[config.mk]
export PLATFORM = asap7
export DESIGN_NAME = mac_dot_ctrl
export DESIGN_NICKNAME = d
export VERILOG_FILES = /design/src/rtl/mac_dot_ctrl.sv
export SDC_FILE = /design/constraint.sdc
export NUM_CORES = 1
export LEC_CHECK = 0
export BUFFER_PORTS_ARGS = -buffer_cell BUFx2_ASAP7_75t_R
export CORE_ASPECT_RATIO = 1.75
export CORE_MARGIN = 2.5
export CORE_UTILIZATION = 46
export CORNER = BC
export CTS_CLUSTER_DIAMETER = 20
export DETAILED_ROUTE_END_ITERATION = 8
export GPL_TIMING_DRIVEN = 0
export PLACE_DENSITY_LB_ADDON = 0.08
export SETUP_SLACK_MARGIN = 15.0
export SLEW_MARGIN = 20
export SYNTH_ARGS = -nofsm -noshare
export SYNTH_HDL_FRONTEND = slang
export SYNTH_SLANG_ARGS = --single-unit
[constraint.sdc]
# times in ps, capacitances in fF
create_clock -name clk -period 755 [get_ports clk]
set_input_delay 151 -clock clk [delete_from_list [all_inputs] [get_ports clk]]
set_output_delay 151 -clock clk [all_outputs]
set_load 0.5 [all_outputs]
[src/rtl/mac_dot_ctrl.sv]
`default_nettype none
// +--------------------------------------------------------------------------+
// | Module      : mac_dot_ctrl                                               |
// | Description : Signed 8x8 multiply-accumulate dot-product controller.     |
// |               Captures an initial partial sum and a length, accumulates  |
// |               that many (ifmap, filter) products into a 24-bit wrapping  |
// |               accumulator, then holds the result until it is consumed.   |
// | Revision    : 1.0 - initial release                                      |
// +--------------------------------------------------------------------------+
module mac_dot_ctrl #(
    parameter int LEN_W = 8
) (
    input  logic             clk,
    input  logic             rst_n,
    input  logic             start,
    input  logic [LEN_W-1:0] len,
    input  logic [23:0]      psum_init,
    input  logic             abort,
    input  logic             in_valid,
    output logic             in_ready,
    input  logic [7:0]       ifmap,
    input  logic [7:0]       filter,
    output logic             out_valid,
    input  logic             out_ready,
    output logic [23:0]      result,
    output logic             busy
);

    // State encoding
    localparam logic [1:0] c_st_idle = 2'd0;
    localparam logic [1:0] c_st_run  = 2'd1;
    localparam logic [1:0] c_st_done = 2'd2;

    localparam logic [LEN_W-1:0] c_len_one  = LEN_W'(1);
    localparam logic [LEN_W-1:0] c_len_zero = '0;

    logic [1:0]        r_state;
    logic [23:0]       r_acc;
    logic [LEN_W-1:0]  r_cnt;
    logic [LEN_W-1:0]  r_len;
    logic [23:0]       r_result;
    logic              r_out_valid;
    logic              r_in_ready;
    logic              r_busy;

    logic signed [15:0] w_prod;
    logic [23:0]        w_prod_ext;
    logic [23:0]        w_sum;
    logic               w_beat;
    logic               w_last;

    // Full-precision signed product, sign-extended and added modulo 2^24
    assign w_prod     = $signed(ifmap) * $signed(filter);
    assign w_prod_ext = {{8{w_prod[15]}}, w_prod};
    assign w_sum      = r_acc + w_prod_ext;

    // in_ready is only ever high in RUN, so it qualifies the handshake alone
    assign w_beat = in_valid && r_in_ready;
    assign w_last = (r_cnt == (r_len - c_len_one));

    // Control FSM with all outputs registered alongside the state
    always_ff @(posedge clk) begin
        if (!rst_n) begin
            r_state     <= c_st_idle;
            r_acc       <= '0;
            r_cnt       <= c_len_zero;
            r_len       <= c_len_zero;
            r_result    <= '0;
            r_out_valid <= 1'b0;
            r_in_ready  <= 1'b0;
            r_busy      <= 1'b0;
        end else if (abort) begin
            // Abort beats any in-flight beat: acc and result are left as-is
            r_state     <= c_st_idle;
            r_cnt       <= c_len_zero;
            r_out_valid <= 1'b0;
            r_in_ready  <= 1'b0;
            r_busy      <= 1'b0;
        end else begin
            case (r_state)
                c_st_idle: begin
                    if (start) begin
                        r_acc  <= psum_init;
                        r_cnt  <= c_len_zero;
                        r_len  <= len;
                        r_busy <= 1'b1;
                        if (len != c_len_zero) begin
                            r_state    <= c_st_run;
                            r_in_ready <= 1'b1;
                        end else begin
                            // Empty vector: the initial sum is the answer
                            r_state     <= c_st_done;
                            r_result    <= psum_init;
                            r_out_valid <= 1'b1;
                        end
                    end
                end

                c_st_run: begin
                    if (w_beat) begin
                        r_acc <= w_sum;
                        r_cnt <= r_cnt + c_len_one;
                        if (w_last) begin
                            r_state     <= c_st_done;
                            r_in_ready  <= 1'b0;
                            r_result    <= w_sum;
                            r_out_valid <= 1'b1;
                        end
                    end
                end

                c_st_done: begin
                    if (out_ready) begin
                        r_state     <= c_st_idle;
                        r_out_valid <= 1'b0;
                        r_busy      <= 1'b0;
                    end
                end

                default: begin
                    r_state     <= c_st_idle;
                    r_cnt       <= c_len_zero;
                    r_out_valid <= 1'b0;
                    r_in_ready  <= 1'b0;
                    r_busy      <= 1'b0;
                end
            endcase
        end
    end

    assign in_ready  = r_in_ready;
    assign out_valid = r_out_valid;
    assign result    = r_result;
    assign busy      = r_busy;

endmodule
`default_nettype wire

# ---- Yosys cells after proc, flatten, opt, wreduce, memory -nomap -nowiden
# Cells that the tools add are included.
dict set report totals {
  ff_bits 69
  inputBits 54
  out_inout_bits 27
  wordCells 68
}
dict set report op_classes {
  add_sub_neg 3
  mul 1
  eq_ne 9
  n_mux 30
  bitwise_logic 4
  reduce_logical 13
}
# cell count
set ops {}
lappend ops {{24-bit 2-to-1 mux} 6}
lappend ops {{24-bit one-hot mux with 2 select lines} 2}
lappend ops {{24-bit adder} 1}
lappend ops {{8-bit one-hot mux with 3 select lines} 1}
lappend ops {{8-bit by 8-bit multiplier with 16-bit output} 1}
lappend ops {{8-bit 2-to-1 mux} 2}
lappend ops {{2-bit != test (second input constant)} 6}
lappend ops {{1-bit 2-to-1 mux} 10}
lappend ops {{2-bit 2-to-1 mux} 5}
lappend ops {{5-bit AND reduction} 2}
lappend ops {{1-bit one-hot mux with 3 select lines} 3}
lappend ops {{3-bit AND reduction} 3}
lappend ops {{8-bit by 1-bit adder with 8-bit output (second input constant)} 1}
lappend ops {{8-bit == test} 1}
lappend ops {{4-bit AND reduction} 2}
lappend ops {{8-bit nonzero test} 1}
lappend ops {{8-bit by 1-bit subtractor with 8-bit output (second input constant)} 1}
lappend ops {{2-bit one-hot mux with 3 select lines} 1}
lappend ops {{6-bit AND reduction} 1}
lappend ops {{1-bit NOT} 4}
lappend ops {{2-bit by 1-bit == test with 1-bit output (second input constant)} 1}
lappend ops {{2-bit == test (second input constant)} 1}
lappend ops {{2-bit zero test} 1}
lappend ops {{2-bit nonzero test} 1}
lappend ops {{2 further kinds} 2}

# ---- Depth between registers and ports, before layout
# Gate-level depths: netlist of the first run.
dict set report logic_depth {
  ltp_word 5
  mapped_depth 27
  ltp_nobuf 25
}

# ---- Worst setup path before layout of the first run
# Ideal clock, no wire load.
dict set report synth_timing {
  path_type {in2reg}
  startpoint {input port filter[0]}
  endpoint {register r_acc[23]}
  setup_time_ps 10.1
  arrival_ps 788.3
  required_time_ps 744.9
  path_slack_ps -43.4
  cell_stages 25
  n_path_buf 2
  cell_sequence {BUFx3 BUFx2 AND4x1 FAx1 INVx1 FAx1 INVx1 FAx1 INVx1 FAx1 XNOR2x2 XNOR2x2 FAx1 INVx1 FAx1 INVx1 MAJx2 MAJx2 OA211x2 OAI21x1 AOI211x1 OR4x1 AND2x2 OA211x2 OA211x2}
}
dict set report synth_via {
  elab_chain_cells 4
}
# item line_no
set synth_rtl {}
lappend synth_rtl {{start: declaration} 22} ;# input logic [7:0] filter,
lappend synth_rtl {{8-bit by 8-bit multiplier with 16-bit output} 53} ;# assign w_prod = $signed(ifmap) * $signed(filter);
lappend synth_rtl {{24-bit adder} 55} ;# assign w_sum = r_acc + w_prod_ext;
lappend synth_rtl {{24-bit 2-to-1 mux} 100} ;# if (w_beat) begin
lappend synth_rtl {{24-bit one-hot mux with 2 select lines} 80} ;# case (r_state)
lappend synth_rtl {{end signal: assignment} 83} ;# r_acc <= psum_init;
lappend synth_rtl {{end signal: assignment} 101} ;# r_acc <= w_sum;
lappend synth_rtl {{end: declaration} 38} ;# logic [23:0] r_acc;
# Every way passes these cells. The select of a mux whose other input is x is not followed.
# A chain may end at the register's enable or synchronous reset.

# ---- Worst setup path in the final report of the first run
dict set report layout_timing {
  startpoint {input port filter[1]}
  endpoint {register r_acc[21]}
}
# Same word-level chain as after synthesis.

==> results.md, run 1 <==
- Status: completed
- Clock slew at reported path FFs: 17 ps
- Switching share of total power: 40.7%
- Distinct cell type count of the synthesized netlist: 43
- Leakage power of the design: 86.4 nW
- Share of cells above drive strength 1: 44.7%
- Total core area: 231 um^2
- Final critical-path required period: 722 ps
- Mean instance size in the synthesized netlist: 0.118 um^2
- Reg power frac: 13.3%
- Critical Path Fanout Max: 10
- Hold_ws: 45.5 ps
- Total power per unit cell area: 9290 nW/um^2
- Final period utilization: 95.6%
- Max stage delay cell, worst path: OR4x1_ASAP7_75t_R
- Number of flip-flops and latches in the synthesized netlist: 69
- Final antenna-violating net count: 0
- Internal power contribution: 0.000682 W
- Buffers on Ports: 72
- CTS tree: done
- Number of endpoints failing setup at the final stage: 0
- Pwr Total: 0.00115 W
- Via count: 7,870
- Worst reg2reg path depth: 24
- Final count of pins violating max slew: 0
- Final hold violations: 0
- Root buffer cell: BUFx4_ASAP7_75t_R
- Routed length per placed instance: 2.08 um
- CP Data Required Time: 795 ps
- Floorplan die width: 16.6 um
- Hold Path Cell Cnt: 2
- HPWL after detailed placement: 2110 um
- Kind of capture point of the worst setup path: flip-flop
- Max frequency: 1390 MHz
- Net count after synthesis: 1,029
- Setup slack, reg-to-reg: 219 ps
- Synth-to-layout area growth: 13.8%
- Commonest cells after routing, fill and taps aside: INVx1_ASAP7_75t_R, BUFx2_ASAP7_75t_R, AO21x1_ASAP7_75t_R
- Netlist Area Pre-Place: 109 um^2
- Total Die Area: 421 um^2
- Hold Path End: out_valid$_SDFFE_PP0P_
- Total wire length after detailed routing: 2440 um
- CTS Hold Buffers Added: 0
- Cell mode on critical path: FAx1_ASAP7_75t_R
- Delay of the slowest cell on the worst path: 41 ps
- CP Class: in -> reg
- WP data arrival: 761 ps
- # IOs: 81
- VDD IR max: 0.00234 V
- Measured slew at the worst slew-check pin: 117 ps
- Maximum number of pins on one net before global-route repair: 13
- H-tree depth: 3
- Tightest slew margin relative to the limit: 63.3%
- Reg-to-reg endpoint: r_acc[21]$_SDFFE_PN0P_
- Vias per cell: 6.70
- Class of the tightest hold or removal check: reg -> reg
- Worst-case clock skew: 3.27 ps
- Commonest non-fill, non-tap cell in the layout: INVx1_ASAP7_75t_R
- Worst reg2reg path startpoint: r_acc[0]$_SDFFE_PN0P_
- Overall die height: 25.3 um
- GRT Overall Usage: 7.17%
- Number of iterations in the first detailed-routing pass: 4
- Post-synthesis instance total: 925
- Initial Utilization: 47.1%
- Net switching power: 0.000467 W
- Startpoint type of the worst setup path: input pin
- Antenna diode instance count: 0
- Site row count: 74
- Unrepaired setup endpoints after global routing: false
- Number of buffers created by CTS: 9
- Vias in the first global route: 7,722
- Startpoint of the tightest hold check path: out_valid$_SDFFE_PP0P_
- Count of buffer and inverter cells on the critical path: 7
- Sum of negative setup slack: 0 ps
- DRT iter0 DRCs: 148
- Portion of total power attributed to combinational logic: 74.6%
- Power share of the clock group: 12.1%
- Congestion Overflow GR: 0
- Routability congestion estimate: 0.559
- Latest clock arrival within the worst-skew pair: 49 ps
- Number of sinks on the clock net: 69
- Number of remaining DRC errors: 0
- Family with the most delay on the worst path: adder cells
- Ys Warns: 1
- Number of nets in the final layout: 1,125
- Number of buffers between clock root and the deepest sink: 2
- Wire length of the first global-routing pass: 3910 um
- Sequential cell area fraction in the yosys report: 18.5%
- Maxcap violations: 0
kinds of logic after synthesis:
kind of cell | synth area share [%]
buf+inv | 9.65
compound gates | 25.6
flops | 18.5
fa+ha+maj | 11.4
simple gates | 23.9
xor+xnor | 10.9
synth_stat cells (all sizes together):
| cell type | number | area (um^2) |
|---|---|---|
| AOI21 | 11 | 1.28 |
| MAJ | 17 | 2.23 |
| OAI21 | 17 | 1.98 |
| OAI22 | 7 | 1.02 |
| AND4 | 12 | 1.22 |
| OR4 | 9 | 0.919 |
| OA21 | 22 | 2.25 |
| OR2 | 22 | 1.92 |
| AOI211 | 9 | 1.57 |
| AOI221 | 1 | 0.204 |
| AND3 | 29 | 2.54 |
| AO22 | 1 | 0.131 |
| AO21 | 79 | 6.93 |
| AOI22 | 5 | 0.729 |
| AO211 | 3 | 0.700 |
| OA222 | 1 | 0.175 |
| OA22 | 1 | 0.146 |
| OA31 | 4 | 0.875 |
| XOR2 | 24 | 3.86 |
| XNOR2 | 50 | 8.02 |
| OR3 | 20 | 1.75 |
| DFFHQN | 69 | 20.1 |
| OR5 | 2 | 0.233 |
| NAND3 | 4 | 0.642 |
| AO31 | 2 | 0.467 |
| FA | 50 | 10.2 |
| AO221 | 4 | 0.583 |
| NOR2 | 34 | 2.97 |
| AND5 | 5 | 0.583 |
| AO32 | 8 | 0.933 |
| INV | 126 | 5.60 |
| AND2 | 73 | 6.50 |
| BUF | 65 | 4.90 |
| NAND2 | 66 | 5.77 |
| OA211 | 67 | 7.81 |
| NOR3 | 6 | 0.962 |
power groups by stage:
stage	combinational [W]	sequential (W)	clock, W
finish	0.000857	0.000153	0.000139
global placement	0.000836	0.000158	0
global route	0.000895	0.000153	0.000144
detailed placement	0.000841	0.000158	0
floorplan	0.000780	0.000157	0
CTS	0.000855	0.000153	0.000140
registers in the layout, summed over array words and instances, names as in the netlist:
signal / count
busy: 1
in_ready: 1
out_valid: 1
r_acc: 24
r_cnt: 8
r_len: 8
r_state: 2
result: 24
tightest hold or removal path, delay by kind of cell (launching register included):
kind / cells / cell delay, ps
compound gates: 1 / 15
flops: 1 / 36
buf+inv: 1 / 7
cell type report:
cell class                 instances  area, um^2
buffer                            65        6.27
clock buffer                      14        2.33
clock inverter                     2       0.175
fill                            1332         107
inverter                         126        5.60
multi-input combinational        665        78.5
sequential                        69        20.1
tap                              148        4.32
timing repair buffer              85        6.39
stage by stage:
stage / util, % / std cells / instance area [um^2] / setup slack (ps)
floorplan: - / 925 / 111 / -23.1
global placement: 52.0 / 1145 / 120 / -89.5
detailed placement: 52.0 / 1145 / 120 / -91.5
CTS: 53.4 / 1169 / 123 / 18.3
global route: 53.6 / 1174 / 124 / 15.1
finish: 53.6 / 1174 / 124 / 33.2
how the worst max path moves through the flow:
stage                     cells after the start      start                       to  slack [ps]
final                                        28  filter[1]   r_acc[21]$_SDFFE_PN0P_          33
after CTS                                    27  filter[2]   r_acc[21]$_SDFFE_PN0P_          18
after detailed placement                     24  filter[2]  result[23]$_SDFFE_PN0P_         -92
after global placement                       24  filter[2]   r_acc[23]$_SDFFE_PN0P_         -89
after global routing                         28  filter[2]   r_acc[21]$_SDFFE_PN0P_          15
after floorplan                              23   ifmap[3]   r_acc[23]$_SDFFE_PN0P_         -23
routing by layer:
layer	track usage, %	vias to the layer above	part of all wire (%)	routed length, um
M3	17.4	233	58	1410
M4	1.45	45	5.3	130
M2	13.3	4405	35	844
M5	1.92	0	2.5	61
M6	0	0	0	0
M7	0	-	0	0
M1	-	3187	-	-
what timing repair did:
action	CTS	global route
gates resized for setup	0	1
pin swaps	5	5
setup buffers	8	5
endpoints found under the setup margin	16	6
Power figures use the tool's default switching activity.
==> inputs of run 2 (changes only) <==
clock period = 620 ps   (was 755 ps; I/O delays follow)
==> run 2 against run 1 <==
Effect of this change: the flow now finishes with violations (negative setup slack); global-route usage is 0.11 points higher; utilization up 2.1 points; first-iteration DRC count fell by 19%; flip-flop and latch count unchanged; critical path depth did not move; via count rose by 4.2%; power is 31% higher; non-clock buffer count rose by 32; worst setup slack lost 72 ps; worst hold slack gained 0.50 ps.
==> results.md, run 2 (synthesis gave the netlist of run 1 again) <==
- Worst Slack Setup Final: -38.6 ps (-71.8 ps)
- GRT Overall Usage: 7.29% (+0.11 points)
- Final period utilization: 106%
- Count of buffer and inverter cells on the critical path: 8 (+1)
- Setup slack, reg-to-reg: 107 ps (-111 ps)
- DRT iter0 DRCs: 120 (-19%)
- Max stage delay cell, worst path: OR4x2_ASAP7_75t_R
- Worst reg2reg path startpoint: r_acc[0]$_SDFFE_PN0P_
- CTS Hold Buffers Added: 0 (unchanged)
- Congestion Overflow GR: 0 (unchanged)
- Number of sinks on the clock net: 69 (unchanged)
- Hold_ws: 46.0 ps (+0.504 ps)
- Routed length per placed instance: 2.11 um (+1.3%)
- Initial Utilization: 47.1% (unchanged)
- Total wire length after detailed routing: 2540 um (+4.0%)
- Total power per unit cell area: 11,700 nW/um^2 (+26%)
- Site row count: 74 (unchanged)
- Clock slew at reported path FFs: 11 ps (-6 ps)
- Cell mode on critical path: FAx1_ASAP7_75t_R
- Startpoint of the tightest hold check path: out_valid$_SDFFE_PP0P_
- Overall die height: 25.3 um (unchanged)
- Number of nets in the final layout: 1,157 (+2.8%)
- Antenna diode instance count: 0 (unchanged)
- Number of buffers between clock root and the deepest sink: 2 (unchanged)
- VDD IR max: 0.00287 V (+23%)
- Startpoint type of the worst setup path: input pin
- Class of the tightest hold or removal check: reg -> reg
- Area post-placement: 120 um^2 (unchanged)
- Wire length of the first global-routing pass: 3990 um (+2.0%)
- Delay of the slowest cell on the worst path: 41 ps (about the same)
- Commonest cells after routing, fill and taps aside: INVx1_ASAP7_75t_R, BUFx2_ASAP7_75t_R, AO21x1_ASAP7_75t_R
- Post-route cell area: 129 um^2 (+3.9%)
- Commonest non-fill, non-tap cell in the layout: INVx1_ASAP7_75t_R
- Family with the most delay on the worst path: adder cells
- HPWL after detailed placement: 2110 um (-0.18%)
- Root buffer cell: BUFx4_ASAP7_75t_R
- Critical Path Fanout Max: 6 (-4)
- Kind of capture point of the worst setup path: flip-flop
- Unrepaired setup endpoints after global routing: true
- Vias in the first global route: 7,891 (+2.2%)
- Tightest slew margin relative to the limit: 71.7% (+8.5 points)
- Share of cells above drive strength 1: 47.1% (+2.3 points)
- Violated checks: negative setup slack
- Number of endpoints failing setup at the final stage: 20 (+20)
- Max frequency: 1520 MHz
- Hold Path End: out_valid$_SDFFE_PP0P_
- CP Class: in -> reg
- Number of remaining DRC errors: 0 (unchanged)
- Synth-to-layout area growth: 18.2%
- Floorplan die width: 16.6 um (unchanged)
- Buffers on Ports: 72 (unchanged)
- Latest clock arrival within the worst-skew pair: 50 ps (about the same)
- WP data arrival: 702 ps (-59 ps)
- Via count: 8,200 (+4.2%)
- Vias per cell: 6.80 (+1.4%)
- Measured slew at the worst slew-check pin: 90.4 ps (-27.1 ps)
- Final hold violations: 0 (unchanged)
- Status: finished, violations left
- Maximum number of pins on one net before global-route repair: 13 (unchanged)
- Final count of pins violating max slew: 0 (unchanged)
- Total Die Area: 421 um^2 (unchanged)
- Total core area: 231 um^2 (unchanged)
- CP Data Required Time: 663 ps (-131 ps)
- H-tree depth: 3 (unchanged)
- # IOs: 81 (unchanged)
- Worst reg2reg path depth: 24 (unchanged)
- Final antenna-violating net count: 0 (unchanged)
- Final critical-path required period: 659 ps
- Leakage power of the design: 91.3 nW (+5.6%)
- Worst-case clock skew: 3.08 ps (-0.192 ps)
- Sum of negative setup slack: -551 ps (-551 ps)
- Maxcap violations: 0 (unchanged)
- Reg-to-reg endpoint: result[23]$_SDFFE_PN0P_
- CTS tree: done
- Hold Path Cell Cnt: 2 (unchanged)
- Number of iterations in the first detailed-routing pass: 4 (unchanged)
- Number of buffers created by CTS: 9 (unchanged)
- Routability congestion estimate: 0.564 (+0.88%)
## run 2: changes by cell type in the layout (fill, tap and decap cells not counted), moves of 2 or more
cell                 change
BUFx3_ASAP7_75t_R       +36
BUFx2_ASAP7_75t_R       -10
BUFx10_ASAP7_75t_R       +8
BUFx4_ASAP7_75t_R        -8
AND2x2_ASAP7_75t_R       -5
AND2x4_ASAP7_75t_R       +5
BUFx6f_ASAP7_75t_R       +3
AND3x1_ASAP7_75t_R       -2
AND3x4_ASAP7_75t_R       +2
BUFx12f_ASAP7_75t_R      +2
NAND2x1_ASAP7_75t_R      -2
NAND2x2_ASAP7_75t_R      +2
## run 2: worst max-delay path by stage
stage          startpoint                      end  slack (ps)  cells past startpoint
2_1_floorplan    ifmap[3]   r_acc[23]$_SDFFE_PN0P_        -131                     23
4_1_cts         filter[2]   r_acc[18]$_SDFFE_PN0P_         -39                     30
3_3_place_gp    filter[2]   r_acc[23]$_SDFFE_PN0P_        -195                     24
5_1_grt         filter[2]  result[23]$_SDFFE_PN0P_         -52                     28
6_report        filter[2]  result[23]$_SDFFE_PN0P_         -39                     28
3_5_place_dp    filter[2]   r_acc[23]$_SDFFE_PN0P_        -198                     24
## run 2: worst register-to-register path: stages (launching register included)
cell,delay (ps)
DFFHQNx1_ASAP7_75t_R,34
INVx1_ASAP7_75t_R,14
AND3x1_ASAP7_75t_R,29
FAx1_ASAP7_75t_R,16
INVx1_ASAP7_75t_R,13
FAx1_ASAP7_75t_R,14
INVx1_ASAP7_75t_R,12
FAx1_ASAP7_75t_R,14
INVx1_ASAP7_75t_R,12
FAx1_ASAP7_75t_R,23
MAJx2_ASAP7_75t_R,26
MAJx2_ASAP7_75t_R,22
FAx1_ASAP7_75t_R,21
INVx1_ASAP7_75t_R,16
FAx1_ASAP7_75t_R,23
INVx1_ASAP7_75t_R,11
MAJx2_ASAP7_75t_R,22
MAJx2_ASAP7_75t_R,22
OA211x2_ASAP7_75t_R,26
OAI21x1_ASAP7_75t_R,14
AOI211x1_ASAP7_75t_R,18
OR4x2_ASAP7_75t_R,41
AND2x2_ASAP7_75t_R,18
OA211x2_ASAP7_75t_R,24
OA211x2_ASAP7_75t_R,23
## run 2: layer usage
layer	GRT usage, %	routed length, um	vias up
M1	-	-	3252
M3	17.9	1460	277
M4	1.38	132	48
M7	0	0	-
M6	0	0	0
M2	13.2	866	4623
M5	2.17	79	0
## run 2: repair_timing
action | 4_1_cts | 5_1_grt
setup endpoints to repair | 30 | 22
resized for setup | 29 | 6
setup buffers | 36 | 9
pin swaps | 49 | 24
## run 2: through the flow
stage / total power, W / utilization [%] / worst slack [ps] / instances
after floorplan: 0.00114 / - / -131 / 925
final: 0.00151 / 55.7 / -38.6 / 1206
after CTS: 0.00149 / 55.2 / -39.2 / 1197
after global routing: 0.00156 / 55.7 / -52.3 / 1206
after global placement: 0.00121 / 52.0 / -195 / 1145
after detailed placement: 0.00122 / 52.0 / -198 / 1145
## run 2: area by class of cell
type / count / area (um^2)
Multi-Input combinational cell: 665 / 79.4
Tap cell: 148 / 4.32
Clock buffer: 13 / 2.76
Clock inverter: 3 / 0.248
Fill cell: 1351 / 102
Timing Repair Buffer: 117 / 9.70
Buffer: 65 / 6.42
Sequential cell: 69 / 20.1
Inverter: 126 / 5.64
## run 2: power breakdown
group	internal [W]	total, W	switching (W)
sequential	0.000180	0.000188	0.00000788
clock	0.000126	0.000198	0.0000714
combinational	0.000606	0.00112	0.000515
